This run uses the IHP SG13G2 PDK with a modified .lib file. The gates' delay, capacitance and power values were changed, so the results differ from those of the original IHP SG13G2. The other PDK files (.lef, .gds, wire RC) are unchanged.

**src/rtl/unified_mem_arbiter_pkg.sv**
```systemverilog
// unified_mem_arbiter_pkg: shared encodings for the unified memory arbiter.
package unified_mem_arbiter_pkg;

    typedef enum logic [1:0] {
        ST_IDLE  = 2'd0,
        ST_ISSUE = 2'd1,
        ST_WAIT  = 2'd2
    } arb_state_e;

    typedef enum logic [1:0] {
        OWN_NONE  = 2'd0,
        OWN_FETCH = 2'd1,
        OWN_DATA  = 2'd2
    } arb_owner_e;

    // Access sizes use the RISC-V load/store funct3 encoding.
    localparam logic [2:0] SIZE_B  = 3'b000;
    localparam logic [2:0] SIZE_H  = 3'b001;
    localparam logic [2:0] SIZE_W  = 3'b010;
    localparam logic [2:0] SIZE_BU = 3'b100;
    localparam logic [2:0] SIZE_HU = 3'b101;

endpackage

```
**src/rtl/unified_mem_arbiter_streak.sv**
```systemverilog
// arb_streak_ctr: counts consecutive data grants while a fetch waits and
// raises fetch priority once the streak reaches STREAK_MAX.
module arb_streak_ctr #(
    parameter int STREAK_MAX = 4
) (
    input  logic clock,
    input  logic reset,
    input  logic if_pending,
    input  logic data_grant,
    input  logic fetch_grant,
    output logic fetch_pri
);

    logic [3:0] streak_q, streak_d;

    assign fetch_pri = streak_q == 4'(STREAK_MAX);

    always_comb begin
        streak_d = (!if_pending || fetch_grant) ? 4'd0 :
                   (data_grant && !fetch_pri)   ? streak_q + 4'd1 : streak_q;
    end

    always_ff @(posedge clock or posedge reset) begin
        if (reset) streak_q <= 4'd0;
        else       streak_q <= streak_d;
    end

endmodule

```
**src/rtl/unified_mem_arbiter.sv**
```systemverilog
// unified_mem_arbiter: single-outstanding arbiter sharing one memory port between
// instruction fetch and load/store, data first with a bounded streak.
module unified_mem_arbiter
    import unified_mem_arbiter_pkg::*;
#(
    parameter int ADDR_W     = 32,
    parameter int DATA_W     = 32,
    parameter int STREAK_MAX = 4
) (
    input  logic              clock,
    input  logic              reset,
    input  logic              if_req,
    input  logic [ADDR_W-1:0] if_addr,
    input  logic              if_kill,
    output logic              if_done,
    output logic [DATA_W-1:0] if_rdata,
    output logic              if_stall,
    input  logic              dm_req,
    input  logic              dm_we,
    input  logic [ADDR_W-1:0] dm_addr,
    input  logic [2:0]        dm_size,
    input  logic [DATA_W-1:0] dm_wdata,
    output logic              dm_done,
    output logic [DATA_W-1:0] dm_rdata,
    output logic              dm_stall,
    output logic              mem_valid,
    output logic              mem_we,
    output logic [ADDR_W-1:0] mem_addr,
    output logic [2:0]        mem_size,
    output logic [DATA_W-1:0] mem_wdata,
    input  logic              mem_accept,
    input  logic              mem_rvalid,
    input  logic [DATA_W-1:0] mem_rdata
);

    arb_state_e        state_q, state_d;
    arb_owner_e        owner_q, owner_d;
    logic              kill_q, kill_d;
    logic              if_done_q, if_done_d;
    logic              dm_done_q, dm_done_d;
    logic              mem_we_q, mem_we_d;
    logic [ADDR_W-1:0] mem_addr_q, mem_addr_d;
    logic [2:0]        mem_size_q, mem_size_d;
    logic [DATA_W-1:0] mem_wdata_q, mem_wdata_d;
    logic [DATA_W-1:0] if_rdata_q, if_rdata_d;
    logic [DATA_W-1:0] dm_rdata_q, dm_rdata_d;
    logic              if_elig, dm_elig, idle, rsp;
    logic              grant_dm, grant_if, fetch_pri;

    // A requester whose done is visible is still holding the request it just finished.
    assign if_elig  = if_req & ~if_kill & ~if_done_q;
    assign dm_elig  = dm_req & ~dm_done_q;
    assign idle     = state_q == ST_IDLE;
    assign grant_dm = idle & dm_elig & ~(if_elig & fetch_pri);
    assign grant_if = idle & if_elig & ~grant_dm;
    assign rsp      = (state_q == ST_WAIT) & mem_rvalid;

    arb_streak_ctr #(
        .STREAK_MAX (STREAK_MAX)
    ) u_streak (
        .clock       (clock),
        .reset       (reset),
        .if_pending  (if_req),
        .data_grant  (grant_dm),
        .fetch_grant (grant_if),
        .fetch_pri   (fetch_pri)
    );

    always_comb begin
        state_d     = state_q;
        owner_d     = owner_q;
        mem_we_d    = mem_we_q;
        mem_addr_d  = mem_addr_q;
        mem_size_d  = mem_size_q;
        mem_wdata_d = mem_wdata_q;
        if_done_d   = 1'b0;
        dm_done_d   = 1'b0;
        if_rdata_d  = if_rdata_q;
        dm_rdata_d  = dm_rdata_q;
        kill_d      = (idle | rsp) ? 1'b0 : kill_q | ((owner_q == OWN_FETCH) & if_kill);
        case (state_q)
            ST_IDLE: if (grant_dm | grant_if) begin
                state_d     = ST_ISSUE;
                owner_d     = grant_dm ? OWN_DATA : OWN_FETCH;
                mem_we_d    = grant_dm & dm_we;
                mem_addr_d  = grant_dm ? dm_addr : if_addr;
                mem_size_d  = grant_dm ? dm_size : SIZE_W;
                mem_wdata_d = grant_dm ? dm_wdata : '0;
            end
            ST_ISSUE: state_d = mem_accept ? ST_WAIT : ST_ISSUE;
            ST_WAIT: if (mem_rvalid) begin
                state_d    = ST_IDLE;
                owner_d    = OWN_NONE;
                dm_done_d  = owner_q == OWN_DATA;
                // A redirect seen on or before the response cycle makes it stale.
                if_done_d  = (owner_q == OWN_FETCH) & ~kill_q & ~if_kill;
                dm_rdata_d = dm_done_d ? mem_rdata : dm_rdata_q;
                if_rdata_d = if_done_d ? mem_rdata : if_rdata_q;
            end
            default: state_d = ST_IDLE;
        endcase
    end

    always_ff @(posedge clock or posedge reset) begin
        if (reset) begin
            state_q     <= ST_IDLE;
            owner_q     <= OWN_NONE;
            kill_q      <= 1'b0;
            if_done_q   <= 1'b0;
            dm_done_q   <= 1'b0;
            mem_we_q    <= 1'b0;
            mem_addr_q  <= '0;
            mem_size_q  <= '0;
            mem_wdata_q <= '0;
            if_rdata_q  <= '0;
            dm_rdata_q  <= '0;
        end else begin
            state_q     <= state_d;
            owner_q     <= owner_d;
            kill_q      <= kill_d;
            if_done_q   <= if_done_d;
            dm_done_q   <= dm_done_d;
            mem_we_q    <= mem_we_d;
            mem_addr_q  <= mem_addr_d;
            mem_size_q  <= mem_size_d;
            mem_wdata_q <= mem_wdata_d;
            if_rdata_q  <= if_rdata_d;
            dm_rdata_q  <= dm_rdata_d;
        end
    end

    assign mem_valid = state_q == ST_ISSUE;
    assign mem_we    = mem_we_q;
    assign mem_addr  = mem_addr_q;
    assign mem_size  = mem_size_q;
    assign mem_wdata = mem_wdata_q;
    assign if_done   = if_done_q;
    assign if_rdata  = if_rdata_q;
    assign dm_done   = dm_done_q;
    assign dm_rdata  = dm_rdata_q;
    // Stalls are forced low during reset so every output reads 0 immediately.
    assign if_stall  = if_req & ~if_done_q & ~reset;
    assign dm_stall  = dm_req & ~dm_done_q & ~reset;

endmodule

```
**config.mk**
```make
export PLATFORM = ihp-sg13g2
export DESIGN_NAME = unified_mem_arbiter
export DESIGN_NICKNAME = d
export VERILOG_FILES = /design/src/rtl/unified_mem_arbiter_pkg.sv /design/src/rtl/unified_mem_arbiter_streak.sv /design/src/rtl/unified_mem_arbiter.sv
export SDC_FILE = /design/constraint.sdc
export NUM_CORES = 1
export LEC_CHECK = 0
export ABC_CLOCK_PERIOD_IN_PS = 3330
export BUFFER_PORTS_ARGS = -buffer_cell sg13g2_buf_2
export CORE_ASPECT_RATIO = 0.5
export CORE_MARGIN = 25
export CORE_UTILIZATION = 32
export DETAILED_ROUTE_END_ITERATION = 8
export LIB_FILES = /design/modified/sg13g2_stdcell_typ_1p20V_25C.lib
export REMOVE_ABC_BUFFERS = 1
export SYNTH_ARGS = -nofsm -noshare
export SYNTH_HDL_FRONTEND = slang
export SYNTH_HIERARCHICAL = 1
export SYNTH_SLANG_ARGS = --single-unit
```
**constraint.sdc**
```tcl
create_clock -name clock -period 3.33 [get_ports clock]
set_clock_uncertainty 0.05 [all_clocks]
set_input_delay 0.666 -clock clock [delete_from_list [all_inputs] [get_ports clock]]
set_output_delay 0.666 -clock clock [all_outputs]
set_load 0.005 [all_outputs]
```
**ihp-sg13g2_excerpts/config.mk**
```make
# Some lines of ihp-sg13g2/config.mk
# A value set with ?= is a default, which the design's own settings replace.
export DONT_USE_CELLS += \
sg13g2_lgcp_1 \
sg13g2_sighold \
sg13g2_slgcp_1 \
sg13g2_dfrbp_2
export IO_PLACER_V ?= Metal2
export IO_PLACER_H ?= Metal3
export MIN_ROUTING_LAYER    ?= Metal2
export MAX_ROUTING_LAYER    ?= Metal5
```
**ihp-sg13g2_excerpts/tech.lef**
```lef
# Some lines of ihp-sg13g2/lef/sg13g2_tech.lef
LAYER Metal2
  TYPE ROUTING ;
  DIRECTION VERTICAL ;
  PITCH 0.48 ;
  WIDTH 0.20 ;
END Metal2
LAYER Metal3
  TYPE ROUTING ;
  DIRECTION HORIZONTAL ;
  PITCH 0.42 ;
  WIDTH 0.20 ;
END Metal3
LAYER Metal4
  TYPE ROUTING ;
  DIRECTION VERTICAL ;
  PITCH 0.48 ;
  WIDTH 0.20 ;
END Metal4
LAYER Metal5
  TYPE ROUTING ;
  DIRECTION HORIZONTAL ;
  PITCH 0.42 ;
  WIDTH 0.20 ;
END Metal5
# Some lines of ihp-sg13g2/lef/sg13g2_stdcell.lef
SITE CoreSite
  CLASS CORE ;
  SIZE 0.48 BY 3.78 ;
END CoreSite
```
**ihp-sg13g2_excerpts/setRC.tcl**
```tcl
# Some lines of ihp-sg13g2/setRC.tcl
# kohm/um and pF/um, for estimates until the routed wires are extracted.
set_layer_rc -layer Metal2 -resistance 2.53519E-03 -capacitance 1.69121E-04
set_layer_rc -layer Metal3 -resistance 1.54329E-03 -capacitance 1.82832E-04
set_layer_rc -layer Metal4 -resistance 6.31424E-04 -capacitance 1.66454E-04
set_layer_rc -layer Metal5 -resistance 6.84051E-04 -capacitance 8.57431E-05
set_wire_rc -signal -resistance 2.07259E-03 -capacitance 1.73072E-04
set_wire_rc -clock -resistance 2.48603E-03 -capacitance 1.44812E-04
```
**ihp-sg13g2_excerpts/modified/cells.lib**
```liberty
/* modified .lib (not the original values) */
/* An excerpt, not the whole library; the values are the modified ones that the flow read. It holds,
   for a selection of cell families, the type with the most total area after synthesis of the first
   run. It also covers part of the worst setup path after layout of the first run. Some of that
   path's arcs have their delay table, with only the index points near the path's slews and loads.
   Further tables are examples, with their first few index points only. Everything else is left out.
   */
/* /design/modified/sg13g2_stdcell_typ_1p20V_25C.lib (modified) */
library (sg13g2_stdcell_typ_1p20V_25C) {
  delay_model : table_lookup;
  capacitive_load_unit (1,pf);
  leakage_power_unit : "1pW";
  time_unit : "1ns";
  voltage_unit : "1V";
  nom_voltage : 1.2;
  power_lut_template (POWER_7x7ds1) {
    variable_1 : input_transition_time;
    variable_2 : total_output_net_capacitance;
  }
  lu_table_template (TIMING_DELAY_7x7ds1) {
    variable_1 : input_net_transition;
    variable_2 : total_output_net_capacitance;
  }
  power_lut_template (passive_POWER_7x1ds1) {
    variable_1 : input_transition_time;
  }
  cell (sg13g2_a221oi_1) {
    area : 14.5152;
    cell_leakage_power : 101.028;
    pin (Y) {
      direction : "output";
      function : "!((A1*A2)+(B1*B2)+C1)";
      timing () {
        related_pin : "A1";
        timing_sense : negative_unate;
        timing_type : combinational;
        cell_rise (TIMING_DELAY_7x7ds1) {
          index_1 ("0.0186, 0.0966");
          index_2 ("0.001, 0.0234");
          values ( \
            "0.0694135, 0.199778", \
            "0.0878391, 0.21957" \
          );
        }
      }
    }
    pin (A1) {
      direction : "input";
      capacitance : 0.00264023;
    }
    pin (A2) {
      direction : "input";
      capacitance : 0.0026722;
    }
    pin (B1) {
      direction : "input";
      capacitance : 0.00260283;
    }
    pin (B2) {
      direction : "input";
      capacitance : 0.00268833;
    }
    pin (C1) {
      direction : "input";
      capacitance : 0.00254175;
    }
  }
  cell (sg13g2_and2_1) {
    area : 9.072;
    cell_leakage_power : 134.858;
    pin (X) {
      direction : "output";
      function : "(A*B)";
      timing () {
        related_pin : "A";
        timing_sense : positive_unate;
        timing_type : combinational;
        cell_rise (TIMING_DELAY_7x7ds1) {
          index_1 ("0.0186, 0.0966, 0.174");
          index_2 ("0.001, 0.0234");
          values ( \
            "0.0649715, 0.13238", \
            "0.0965175, 0.16488", \
            "0.117219, 0.186391" \
          );
        }
      }
    }
    pin (A) {
      direction : "input";
      capacitance : 0.00221203;
    }
    pin (B) {
      direction : "input";
      capacitance : 0.00220642;
    }
  }
  cell (sg13g2_buf_2) {
    area : 9.072;
    pin (X) {
      direction : "output";
      function : "A";
      timing () {
        related_pin : "A";
        timing_sense : positive_unate;
        timing_type : combinational;
        cell_rise (TIMING_DELAY_7x7ds1) {
          index_1 ("0.0186, 0.0966, 0.174");
          index_2 ("0.001, 0.0468");
          values ( \
            "0.0437333, 0.0984376", \
            "0.0729366, 0.128484", \
            "0.0918317, 0.148535" \
          );
        }
      }
    }
    pin (A) {
      direction : "input";
      capacitance : 0.00251449;
    }
  }
  cell (sg13g2_buf_8) {
    area : 23.5872;
    cell_leakage_power : 464.102;
    pin (X) {
      direction : "output";
      function : "A";
    }
    pin (A) {
      direction : "input";
      capacitance : 0.00822315;
    }
  }
  cell (sg13g2_dfrbpq_1) {
    area : 48.9888;
    cell_leakage_power : 352.256;
    pin (Q) {
      direction : "output";
      function : "IQ";
      timing () {
        related_pin : "CLK";
        timing_sense : non_unate;
        timing_type : rising_edge;
        cell_rise (TIMING_DELAY_7x7ds1) {
          index_1 ("0.0186, 0.0966");
          index_2 ("0.001, 0.0234");
          values ( \
            "0.12036, 0.170598", \
            "0.14929, 0.199971" \
          );
        }
      }
    }
    pin (CLK) {
      direction : "input";
      capacitance : 0.0026312;
      internal_power () {
        rise_power (passive_POWER_7x1ds1) {
          index_1 ("0.0186, 0.0966");
          values ( \
            "0.0143608, 0.0138587" \
          );
        }
      }
    }
    pin (D) {
      direction : "input";
      capacitance : 0.00134864;
    }
    pin (RESET_B) {
      direction : "input";
      capacitance : 0.00483233;
    }
    ff (IQ,IQN) {
      clear : "RESET_B'";
      clocked_on : "CLK";
      next_state : "D";
    }
  }
  cell (sg13g2_inv_1) {
    area : 5.4432;
    cell_leakage_power : 38.432;
    pin (Y) {
      direction : "output";
      function : "!(A)";
      timing () {
        related_pin : "A";
        timing_sense : negative_unate;
        timing_type : combinational;
        cell_rise (TIMING_DELAY_7x7ds1) {
          index_1 ("0.0186, 0.0966, 0.174");
          index_2 ("0.001, 0.0234");
          values ( \
            "0.0129558, 0.053485", \
            "0.025095, 0.0802488", \
            "0.0311594, 0.101449" \
          );
        }
      }
      internal_power () {
        related_pin : "A";
        rise_power (POWER_7x7ds1) {
          index_1 ("0.0186, 0.0966");
          index_2 ("0.001, 0.0234");
          values ( \
            "0.00173094, 0.00222588", \
            "0.00173043, 0.00195037" \
          );
        }
      }
    }
    pin (A) {
      direction : "input";
      capacitance : 0.00338359;
    }
  }
  cell (sg13g2_mux2_1) {
    area : 18.144;
    cell_leakage_power : 204.461;
    pin (X) {
      direction : "output";
      function : "(!S*A0)+(S*A1)";
      timing () {
        related_pin : "A0";
        timing_sense : positive_unate;
        timing_type : combinational;
        cell_rise (TIMING_DELAY_7x7ds1) {
          index_1 ("0.0186, 0.0966, 0.174");
          index_2 ("0.001, 0.0234");
          values ( \
            "0.049768, 0.0942547", \
            "0.0721395, 0.116836", \
            "0.0873632, 0.132622" \
          );
        }
      }
      internal_power () {
        related_pin : "S";
        rise_power (POWER_7x7ds1) {
          index_1 ("0.0186, 0.0966, 0.174");
          index_2 ("0.001, 0.0234, 0.039");
          values ( \
            "0.00925831, 0.00964652, 0.00967457", \
            "0.00916514, 0.00953366, 0.00959323", \
            "0.00913331, 0.00942962, 0.00949246" \
          );
        }
      }
    }
    pin (A0) {
      direction : "input";
      capacitance : 0.0025303;
    }
    pin (A1) {
      direction : "input";
      capacitance : 0.002625;
    }
    pin (S) {
      direction : "input";
      capacitance : 0.00459578;
    }
  }
  cell (sg13g2_nand2b_1) {
    area : 9.072;
    pin (Y) {
      direction : "output";
      function : "!(!A_N*B)";
      timing () {
        related_pin : "B";
        timing_sense : negative_unate;
        timing_type : combinational;
        cell_fall (TIMING_DELAY_7x7ds1) {
          index_1 ("0.0186, 0.0966, 0.174");
          index_2 ("0.001, 0.0234, 0.039");
          values ( \
            "0.0276344, 0.0967294, 0.143417", \
            "0.0446534, 0.122615, 0.169978", \
            "0.0550609, 0.145147, 0.19487" \
          );
        }
      }
    }
    pin (A_N) {
      direction : "input";
      capacitance : 0.00257851;
    }
    pin (B) {
      direction : "input";
      capacitance : 0.00347918;
    }
  }
  cell (sg13g2_nand3_1) {
    area : 9.072;
    cell_leakage_power : 40.105;
    pin (Y) {
      direction : "output";
      function : "!(A*B*C)";
    }
    pin (A) {
      direction : "input";
      capacitance : 0.00331174;
    }
    pin (B) {
      direction : "input";
      capacitance : 0.00346091;
    }
    pin (C) {
      direction : "input";
      capacitance : 0.00342605;
    }
  }
  cell (sg13g2_nor2_1) {
    area : 7.2576;
    cell_leakage_power : 41.4618;
    pin (Y) {
      direction : "output";
      function : "!(A+B)";
      timing () {
        related_pin : "B";
        timing_sense : negative_unate;
        timing_type : combinational;
        cell_rise (TIMING_DELAY_7x7ds1) {
          index_1 ("0.0186, 0.0966, 0.174");
          index_2 ("0.001, 0.0234");
          values ( \
            "0.0209118, 0.0990516", \
            "0.0344078, 0.119881", \
            "0.0416978, 0.139505" \
          );
        }
      }
    }
    pin (A) {
      direction : "input";
      capacitance : 0.00367922;
    }
    pin (B) {
      direction : "input";
      capacitance : 0.00353206;
    }
  }
  cell (sg13g2_o21ai_1) {
    area : 9.072;
    cell_leakage_power : 69.652;
    pin (Y) {
      direction : "output";
      function : "!((A1+A2)*B1)";
      timing () {
        related_pin : "A1";
        timing_sense : negative_unate;
        timing_type : combinational;
        cell_rise (TIMING_DELAY_7x7ds1) {
          index_1 ("0.0186, 0.0966, 0.174");
          index_2 ("0.001, 0.0234, 0.039");
          values ( \
            "0.0554784, 0.18561, 0.274717", \
            "0.0791391, 0.212507, 0.301848", \
            "0.0945237, 0.235525, 0.325193" \
          );
        }
      }
    }
    pin (A1) {
      direction : "input";
      capacitance : 0.00313554;
    }
    pin (A2) {
      direction : "input";
      capacitance : 0.00310676;
    }
    pin (B1) {
      direction : "input";
      capacitance : 0.00298496;
    }
  }
  cell (sg13g2_or2_2) {
    area : 10.8864;
    cell_leakage_power : 79.0159;
    pin (X) {
      direction : "output";
      function : "(A+B)";
      timing () {
        related_pin : "A";
        timing_sense : positive_unate;
        timing_type : combinational;
        cell_rise (TIMING_DELAY_7x7ds1) {
          index_1 ("0.0186, 0.0966");
          index_2 ("0.001, 0.0468, 0.078");
          values ( \
            "0.0426095, 0.0884397, 0.116378", \
            "0.0691981, 0.11552, 0.143448" \
          );
        }
      }
    }
    pin (A) {
      direction : "input";
      capacitance : 0.00216136;
    }
    pin (B) {
      direction : "input";
      capacitance : 0.00200959;
    }
  }
  cell (sg13g2_xnor2_1) {
    area : 14.5152;
    cell_leakage_power : 134.389;
    pin (Y) {
      direction : "output";
      function : "!(A^B)";
      timing () {
        related_pin : "A";
        timing_sense : non_unate;
        timing_type : combinational;
        cell_rise (TIMING_DELAY_7x7ds1) {
          index_1 ("0.0186, 0.0966, 0.174");
          index_2 ("0.001, 0.0234, 0.039");
          values ( \
            "0.0375333, 0.128626, 0.190679", \
            "0.0565371, 0.150822, 0.213127", \
            "0.0683426, 0.169993, 0.232836" \
          );
        }
      }
    }
    pin (A) {
      direction : "input";
      capacitance : 0.00742076;
    }
    pin (B) {
      direction : "input";
      capacitance : 0.00671657;
    }
  }
}
```
# results with the modified .lib
* After elaboration in Yosys (flattened, before gate mapping)
Cells that the tools add are included.
** Storage, ports and cells
- Register bits :: 143
- Input port bits :: 139
- Word-level logic and storage cells :: 75
** Cells by class
- Add/sub/neg operators :: 1
- Equal/unequal tests :: 7
- Mux-type cells :: 17
- Bitwise logic cells :: 26
- Reductions and logical operators :: 12
** Operator list (number)
- 32-bit two-way mux :: 2
- 1-bit bitwise AND :: 16
- 2-bit two-way mux :: 5
- 3-bit AND reduction :: 3
- 4-bit two-way mux :: 2
- 1-bit inverter :: 7
- 2-bit case mux with 3 select lines :: 1
- 1-bit two-way mux :: 5
- 4-bit by 1-bit adder with 4-bit output (second input constant) :: 1
- 2-bit by 1-bit equality test with 1-bit output (second input constant) :: 2
- 2-bit equality test (second input constant) :: 2
- 4-bit by 3-bit equality test with 1-bit output (second input constant) :: 1
- 2-bit case mux with 2 select lines :: 1
- 2-bit AND reduction :: 2
- 2-bit nonzero test :: 2
- 3-bit two-way mux :: 1
- 1-bit bitwise OR :: 3
- 1-bit zero test :: 2
- 2-bit zero test :: 1
- 2-bit by 1-bit inequality test with 1-bit output (second input constant) :: 1
- 2-bit inequality test (second input constant) :: 1
- 1-bit logical AND :: 1
- 1-bit logical OR :: 1

* Longest topological paths before layout
Gate-level depths: netlist of the first run.
- Word-level depth :: 11
- Depth in mapped cells :: 9
- Mapped depth without buffers :: 8

* Modules after synthesis
Netlist of the first run, hierarchy kept.
** By module, submodules not included
- unified_mem_arbiter :: instances 1, cells an instance 514, area an instance 10746.7 µm², seq. area each 6809.4 µm²
- arb_streak_ctr :: instances 1, cells an instance 19, area an instance 342.9 µm², seq. area each 196.0 µm²

* Worst setup path before layout of the first run
Ideal clock, no wire load.
- Path kind :: input port to output port
- From :: in dm_req
- To :: out dm_stall
- Data arrival time :: 773 ps
- Required time :: 2614 ps
- Slack :: 1841 ps
- Cell stages on the path :: 2
- Buffers on the path :: 0
- Cell sequence :: nand2b_1 nor2_1
** Between the ends
- Cells in the longest elaborated chain, start to end :: 2
** Ends and longest elaborated chain
- start: declaration :: line unified_mem_arbiter.sv:18 : input logic dm_req,
- 1-bit bitwise AND (2 in a row) :: line unified_mem_arbiter.sv:143 : assign dm_stall = dm_req & ~dm_done_q & ~reset;
- end: declaration :: line unified_mem_arbiter.sv:25 : output logic dm_stall,
No other way between the ends.

* Worst setup path after layout of the first run
Ends and elaborated chain as after synthesis.

* The excerpt's cells in the synthesized netlist of the first run
** Instances and area
- dfrbpq_1 :: number 143, area of all instances 7005.4 µm²
- mux2_1 :: number 61, area of all instances 1106.8 µm²
- inv_1 :: number 104, area of all instances 566.1 µm²
- a221oi_1 :: number 32, area of all instances 464.5 µm²
- o21ai_1 :: number 41, area of all instances 372.0 µm²
- nand3_1 :: number 37, area of all instances 335.7 µm²
- buf_8 :: number 7, area of all instances 165.1 µm²
- buf_2 :: number 15, area of all instances 136.1 µm²
- nor2_1 :: number 11, area of all instances 79.8 µm²
- nand2b_1 :: number 7, area of all instances 63.5 µm²
- xnor2_1 :: number 2, area of all instances 29.0 µm²
- and2_1 :: number 2, area of all instances 18.1 µm²
- or2_2 :: number 1, area of all instances 10.9 µm²
- types not in the excerpt (16) :: number 70, area of all instances 736.6 µm²
- total :: number 533, area of all instances 11089.6 µm²

* Worst setup path after layout of the first run, arc by arc
Extracted parasitics: loads include the wires, and delays are computed at the effective capacitance, not at the whole load.
** Start of the path
- Path kind :: input port to output port
- Arrival at the input port :: 0.6660 ns
** Arcs
- buf_2 :: pins A -> X, transitions rise -> rise, input wire delay 0.0001 ns, input slew 0.0001 ns, load capacitance 0.0051 pF, arc delay 0.0417 ns, arrival at the output 0.7078 ns
- nand2b_1 :: pins B -> Y, transitions rise -> fall, input wire delay 0.0000 ns, input slew 0.0169 ns, load capacitance 0.0246 pF, arc delay 0.0995 ns, arrival at the output 0.8073 ns
- nor2_1 :: pins B -> Y, transitions fall -> rise, input wire delay 0.0002 ns, input slew 0.1087 ns, load capacitance 0.0040 pF, arc delay 0.0471 ns, arrival at the output 0.8546 ns
- buf_2 :: pins A -> X, transitions rise -> rise, input wire delay 0.0000 ns, input slew 0.0390 ns, load capacitance 0.0106 pF, arc delay 0.0628 ns, arrival at the output 0.9175 ns
** End of the path
- Data arrival time :: 0.9176 ns
- Required time :: 2.6140 ns
- Slack :: 1.6964 ns

# results with the modified .lib
==> results of run 1 <==
cell usage after synthesis (all sizes together) (2+ instances only):
cell and number:
a21o 2, a21oi 36, a221oi 32, and2 2, buf 34, dfrbpq 143, inv 105, mux2 64
nand2 4, nand2b 7, nand3 37, nor2 11, nor2b 4, nor3 2, nor4 2, o21ai 41
xnor2 2, xor2 2
metal layers:
metal / up-vias / global-route usage
Metal5: - / 0
Metal2: 2491 / 0.214
Metal3: 110 / 0.0735
Metal4: 0 / 0.00405
Metal1: 2639 / -
state kept, by name (all words and copies together), names as in the netlist, 2 cells and up:
signal             count
state_q                2
owner_q                2
dm_rdata              32
mem_size               3
u_streak/streak_q      4
mem_addr              32
if_rdata              32
mem_wdata             32
per-stage QoR:
step | power [mW] | utilization | cell area (sq um) | std cells
after floorplan | 5.22 | - | 10700 | 499
after global placement | 6.35 | 0.404 | 13600 | 840
after detailed placement | 6.38 | 0.404 | 13600 | 840
after CTS | 9.14 | 0.453 | 15300 | 904
after global routing | 9.43 | 0.453 | 15300 | 904
final | 9.09 | 0.453 | 15300 | 904
cells in the final DEF, fill, tap and decap left out, drive strengths merged:
| master | count |
|---|---|
| nor4 | 2 |
| mux2 | 64 |
| and2 | 2 |
| xor2 | 2 |
| nand4 | 1 |
| nand2b | 7 |
| a221oi | 32 |
| a22oi | 1 |
| nand2 | 4 |
| a21o | 2 |
| or2 | 1 |
| nand3 | 37 |
| inv | 105 |
| o21ai | 41 |
| dfrbpq | 143 |
| nor3 | 2 |
| a21oi | 36 |
| xnor2 | 2 |
| buf | 405 |
| nor2 | 11 |
| nor2b | 4 |
cells by family (layout without fill, tap and decap cells):
logic type / after synthesis / after routing / share of synthesized area
AOI/OAI and AO/OA: 112 / 112 / 0.108
muxes: 64 / 64 / 0.105
buffers and inverters: 139 / 510 / 0.0918
and+or+nand+nor: 71 / 71 / 0.0579
DFF: 143 / 143 / 0.632
xor gates and xnor gates: 4 / 4 / 0.00524
cell type report:
cell class              count  area share
inverters                 105      0.0383
clock buffers              64       0.107
multi-input cells         251       0.201
repair buffers            341       0.195
flip-flops and latches    143       0.459
report_power, final:
| group | internal, mW | switching [mW] |
|---|---|---|
| combinational | 0.981 | 0.765 |
| clock | 2.14 | 0.605 |
| sequential | 4.35 | 0.255 |
path summary, 6_finish.rpt:
| path | startpoint | end | slack, ns | cells past startpoint |
|---|---|---|---|---|
| setup / recovery | dm_req | dm_stall | 1.70 | 4 |
| hold / removal | mem_size[1] | mem_size[1] | 0.15 | 2 |
| setup reg to reg | u_streak/streak_q[2] | mem_addr[12] | 2.11 | 10 |
| hold reg to reg | mem_size[1] | mem_size[1] | 0.15 | 2 |
| max in group asynchronous | reset | mem_wdata[10] | 1.91 | 6 |
| min in group asynchronous | reset | u_streak/streak_q[0] | 0.57 | 2 |
worst max-delay path, cell delays in order:
cell and delay, ns:
buf_2 0.04, nand2b_1 0.10, nor2_1 0.05, buf_2 0.06
==> impl_metrics.ini, run 1 <==
[run_status]
outcome = complete, but fails checks
violations = fanout limit

[min_path]
hold_class = reg2reg

[place]
globalplace.congestion = 0.474
dp_slack_ns = 1.63
dp_hpwl_um = 25000
io_buffers = 275

[synth]
ys.flop_type = dfrbpq_1
ys_warn_count = 4
ys_seq_elements = 143
yosysUniqueCellTypes = 29
synth_area_leaders = dfrbpq_1 63%, mux2_1 10%, inv_1 5.1%, a221oi_1 4.2%, o21ai_1 3.4%
syn_area_per_cell_sq_um = 20.8
synth_area_sq_mm = 0.0111
synth_top_area_frac = 0.632
synth_top_area_cell = dfrbpq_1
synth_seq_area_share = 0.632
synthCells = 533

[timing]
hold_violations = 0
drv_slew = 0
relSlewSlack = 0.921
drv_fanout = 1
finalSetupViolCount = 0
rsz0062_at_grt = false
min_period_ns = 1.63
fin_crit_sh = 0.491
tns_ns = 0
fin_ws_ns = 1.70
whs_ns = 0.147
fmax_ghz = 0.612
tightestPinTransition_ns = 0.199

[power_and_ir_drop]
p_leak_nw = 807
power_density_mw_per_mm2 = 595
vdd_drop_max_v = 0.0112

[clocking]
clockRootBuffer = buf_8
cts_tree = done
cts_hold_buffers = 0
cts_buffer_depth = 3
clk_pin_slew_worst_paths_ns = 0.02
cts_resized = 0
cts_buffers = 49
post-cts-setup-buffers = 0
cts.sinks = 143
htreeDepth = 5
clk_latency_ns = 0.27

[job]
max-cap-violations = 0

[global_routing]
grt_pass1_wl_um = 44200
grt_max_degree = 17
overflow = 0
first_global_vias = 5428
antenna_found_initial = 0
groute.usage.overall = 0.0690

[cells_and_area]
area_growth_pct = 37.7
seq_area_sq_mm = 0.00701
layout-drive-gt1-share = 0.383
fillers = 1991
nNetsFinal = 1030
multi_input_area_sq_mm = 0.00307
antennaDiodeCount = 0

[setup_path]
endpoint_kind = output pin
cp.required_ns = 2.61
arrival_ns = 0.92
crit_type = in2out
crit_fanout = 5
startpoint_type = input port

[route]
drt_iter0_drc = 310
antenna_left = 0
drcViolationCount = 0
metal3_wirelength_um = 8790
wl_per_cell_um = 33.8
metal2Wirelength_um = 20700
wl_um = 30600
top_layer = Metal4
routed-wl-metal4_um = 1050
dr.pass1.iters = 4
avgViaCountPerCell = 5.80
dr_total_vias = 5240

[die]
rows = 34
die_x_um = 313
die_h_um = 182
die_area_sq_mm = 0.0569
ioPinCount = 276
start_util = 0.329
coreArea_sq_mm = 0.0337
nWellTaps = 0
Note: power is estimated with default switching activity, not from simulation.
==> run 2, diff against run 1 <==
Settings changed: ABC_CLOCK_PERIOD_IN_PS 3330 to 1380.
Clock period 3.33 ns to 1.38 ns, I/O delays scaled along.
# results with the modified .lib
==> run 2 against run 1 <==
  * The flow still finishes with violations (fanout limit)
  * Register-to-register slack worse by 1.8 ns
  * Non-clock buffer count up 8
  * Critical endpoint is now mem_addr[12]
  * Sequential power up 140%
  * Critical path depth up 2
  * Highest routed layer unchanged
  * Clock power up 140%
  * Final cell count up 0.88%
  * Critical path type is now reg2reg
==> impl_metrics.ini, run 2 (synthesis results as in run 1) <==
[timing]
fin_ws_ns = 0.298
fmax_ghz = 0.924
min_period_ns = 1.08
drv_fanout = 1
fin_crit_sh = 0.784
drv_slew = 0
hold_violations = 0
finalSetupViolCount = 0
relSlewSlack = 0.892
tightestPinTransition_ns = 0.270
rsz0062_at_grt = false

[place]
dp_hpwl_um = 25100
dp.cells = 848
globalplace.congestion = 0.470
dp_slack_ns = 0.197
io_buffers = 275

[global_routing]
antenna_found_initial = 0
groute.usage.overall = 0.0688
first_global_vias = 5405
grt_max_degree = 17
overflow = 0
grt_pass1_wl_um = 44100

[clocking]
cts_resized = 0
cts_hold_buffers = 0
clk_latency_ns = 0.26
cts_buffer_depth = 3
clk_pin_slew_worst_paths_ns = 0.02
htreeDepth = 5
clockRootBuffer = buf_8
cts_tree = done
cts.sinks = 143
cts_buffers = 49
post-cts-setup-buffers = 0

[setup_path]
crit_path_frequent_cell = nor2_1
crit_type = reg2reg
arrival_ns = 1.20
worstPathCellList = nor2_1, o21ai_1, nor2_1, buf_2, buf_1, a221oi_1
path_buf_inv = 2
startpoint_type = flop
cp.required_ns = 1.50
cpPeakStageDelay_ns = 0.21
crit_fanout = 8
endpoint_kind = flop
cp_slowest_cell = dfrbpq_1
critPathTopFamily = simple AND/OR/NAND/NOR gates

[cells_and_area]
fillers = 1950
layout_common_cells = 303 x buf_2, 143 x dfrbpq_1, 104 x inv_1, 61 x mux2_1, 55 x buf_1
finalNonFillerCells = 912
layout-drive-gt1-share = 0.400
nNetsFinal = 1038
area_growth_pct = 39.0
antennaDiodeCount = 0
layout_commonest_cell = buf_2

[route]
antenna_left = 0
drt_iter0_drc = 379
wl_per_cell_um = 33.5
dr.pass1.iters = 4
drcViolationCount = 0
dr_total_vias = 5218
avgViaCountPerCell = 5.72
wl_um = 30500

[power_and_ir_drop]
power_density_mw_per_mm2 = 1420
vdd_drop_max_v = 0.0173
p_leak_nw = 810

[die]
die_x_um = 313
die_area_sq_mm = 0.0569
rows = 34
nWellTaps = 0
start_util = 0.329
die_h_um = 182
coreArea_sq_mm = 0.0337
ioPinCount = 276

[job]
max-cap-violations = 0

[run_status]
outcome = complete, but fails checks
violations = fanout limit

[min_path]
hold_class = in2reg
==> run 2: cell count changes in the layout (fill, tap and decap cells not counted), sizes merged <==
cell | before | now
buf | 405 | 413
==> run 2: cell type report <==
| class | instances | area [sq um] | area share |
|---|---|---|---|
| flip-flops and latches | 143 | 7010 | 0.455 |
| clock buffers | 64 | 1640 | 0.106 |
| repair buffers | 349 | 3120 | 0.202 |
| inverters | 105 | 584 | 0.0379 |
| multi-input cells | 251 | 3070 | 0.199 |
==> run 2: path summary, 6_finish.rpt <==
path	slack, ns	start	endpoint	cells after the start
max in group asynchronous	0.70	reset	mem_addr[18]	5
max reg2reg	0.30	state_q[0]	mem_addr[12]	6
min in group asynchronous	0.18	reset	u_streak/streak_q[3]	2
min reg2reg	0.15	mem_addr[11]	mem_addr[11]	2
min	0.08	dm_size[1]	mem_size[1]	3
max	0.30	state_q[0]	mem_addr[12]	6
==> run 2: tightest hold or removal path, stage by stage <==
cell	delay [ns]
buf_2	0.04
inv_1	0.02
a21oi_1	0.03
==> run 2: stage by stage <==
stage / util / hold WS [ns] / TNS [ns] / area, sq um / total power [mW]
after floorplan: - / 0.141 / -90.94 / 10700 / 12.6
after global placement: 0.408 / 0.143 / 0 / 13800 / 15.3
after detailed placement: 0.408 / 0.146 / 0 / 13800 / 15.4
after CTS: 0.457 / 0.0650 / 0 / 15400 / 22.1
after global routing: 0.457 / 0.0580 / 0 / 15400 / 22.7
final: 0.457 / 0.0770 / 0 / 15400 / 21.9
==> run 2: per-layer routing <==
| layer | track usage | wire (um) |
|---|---|---|
| Metal2 | 0.219 | 20800 |
| Metal3 | 0.0696 | 8350 |
| Metal4 | 0.00330 | 1370 |
| Metal5 | 0 | 0 |
==> run 2: power by group <==
group          switching [mW]  total, mW  internal (mW)
sequential              0.600       11.1           10.5
clock                    1.42       6.57           5.15
combinational            1.83       4.24           2.41
==> run 3, diff against run 2 <==
Settings changed: ABC_CLOCK_PERIOD_IN_PS 1380 to 1100.
Clock period 1.38 ns to 1.1 ns, I/O delays scaled along.
# results with the modified .lib
==> run 3 against run 2 <==
  * The run still ends with fanout limit unresolved
  * Hold slack worse by 0.057 ns
  * Final cell count is 1.4% higher
  * Critical endpoint is now mem_addr[20]
  * Largest cell class unchanged
  * Cell area is 2.2% higher
  * Combinational power is 30% higher
  * Setup slack worse by 0.18 ns
  * Clock power is 26% higher
  * Critical path type unchanged
  * Total power is 27% higher
  * Register-to-register slack worse by 0.18 ns
==> impl_metrics.ini, run 3 (synthesis results as in run 1) <==
[timing]
hold_violations = 0
drv_slew = 0
fin_ws_ns = 0.116
whs_ns = 0.0204
tightestPinTransition_ns = 0.182
min_period_ns = 0.984
finalSetupViolCount = 0
relSlewSlack = 0.928
rsz0062_at_grt = false
drv_fanout = 1
fmax_ghz = 1.02
fin_crit_sh = 0.895

[clocking]
cts_resized = 0
post-cts-setup-buffers = 0
htreeDepth = 5
cts_buffer_depth = 3
cts_tree = done
clockRootBuffer = buf_8
clk_pin_slew_worst_paths_ns = 0.02
clk_latency_ns = 0.26
cts.sinks = 143
cts_buffers = 49
cts_hold_buffers = 0

[cells_and_area]
area_growth_pct = 42.1
nNetsFinal = 1051
layout-drive-gt1-share = 0.415
finalNonFillerCells = 925
multi_input_area_sq_mm = 0.00307
layout_commonest_cell = buf_2
layout_common_cells = 308 x buf_2, 143 x dfrbpq_1, 104 x inv_1, 61 x mux2_1, 48 x buf_8
seq_area_sq_mm = 0.00701
finalInstanceArea_sq_mm = 0.0158
fillers = 1948
antennaDiodeCount = 0

[route]
wl_um = 31200
wl_per_cell_um = 33.7
avgViaCountPerCell = 5.81
drcViolationCount = 0
antenna_left = 0
drt_iter0_drc = 346
dr_total_vias = 5370
dr.pass1.iters = 6

[global_routing]
grt_max_degree = 17
overflow = 0
groute.usage.overall = 0.0702
first_global_vias = 5475
grt_pass1_wl_um = 44900
antenna_found_initial = 0

[die]
die_x_um = 313
start_util = 0.329
ioPinCount = 276
nWellTaps = 0
die_area_sq_mm = 0.0569
coreArea_sq_mm = 0.0337
die_h_um = 182
rows = 34

[setup_path]
crit_fanout = 8
worstPathCellList = inv_1, nor4_1, nor2b_1, a21o_1, nor2_1, buf_1, buf_2, a221oi_1
arrival_ns = 1.10
cp.required_ns = 1.22
endpoint_kind = flop
cp_slowest_cell = dfrbpq_1
crit_type = reg2reg
cpPeakStageDelay_ns = 0.14
startpoint_type = flop

[place]
placed_cell_area_sq_mm = 0.0141
dp_hpwl_um = 25300
dp.cells = 859
dp_slack_ns = 0.0732
io_buffers = 275
globalplace.congestion = 0.469

[power_and_ir_drop]
vdd_drop_max_v = 0.0220
power_density_mw_per_mm2 = 1760
p_leak_nw = 799
finalPower_mw = 27.7

[min_path]
hold_class = in2reg

[run_status]
outcome = complete, but fails checks
violations = fanout limit

[job]
max-cap-violations = 0
[run 3: cell types whose count changed in the layout (fill, tap and decap cells not counted)]
cell / delta
buf_1: -8
buf_2: +5
buf_4: +1
buf_8: +13
dlygate4sd3_1: +2
[run 3: metrics by stage]
step / utilization / TNS [ns]
5_1_grt: 0.467 / 0
3_5_place_dp: 0.417 / 0
4_1_cts: 0.466 / 0
3_3_place_gp: 0.417 / 0
2_1_floorplan: - / -146.34
6_report: 0.467 / 0
[run 3: worst max-delay path, delay by kind of cell (launching register included)]
family	cells	cell delay (ns)
buffers and inverters	3	0.26
AO/OA/AOI/OAI	2	0.19
AND/OR/NAND/NOR	3	0.26
flip-flops	1	0.14
[run 3: report_power, final]
| part | internal (mW) | total [mW] | switching, mW |
|---|---|---|---|
| Clock | 6.46 | 8.29 | 1.83 |
| Combinational | 3.20 | 5.52 | 2.32 |
| Sequential | 13.2 | 13.9 | 0.765 |
| Total | 22.8 | 27.7 | 4.91 |
[run 3: metal layers]
layer | track usage | wire (um) | vias up
Metal2 | 0.226 | 21300 | 2544
Metal4 | 0.00195 | 1390 | 0
Metal1 | - | - | 2692
Metal3 | 0.0705 | 8440 | 134
Metal5 | 0 | 0 | -
[run 3: path summary, 6_finish.rpt]
path | from | end | slack, ns | cells after the start
min reg2reg | mem_addr[5] | mem_addr[5] | 0.15 | 2
min in group asynchronous | reset | u_streak/streak_q[2] | 0.11 | 2
max reg2reg | u_streak/streak_q[2] | mem_addr[20] | 0.12 | 8
max in group asynchronous | reset | if_rdata[2] | 0.55 | 5
min | dm_addr[4] | mem_addr[4] | 0.02 | 3
max | u_streak/streak_q[2] | mem_addr[20] | 0.12 | 8
[run 3: area by class of cell]
| type | instances | share of cell area |
|---|---|---|
| clock buffer | 64 | 0.104 |
| inverter | 105 | 0.0371 |
| multi-input combinational | 251 | 0.195 |
| sequential | 143 | 0.445 |
| timing repair buffer | 362 | 0.220 |
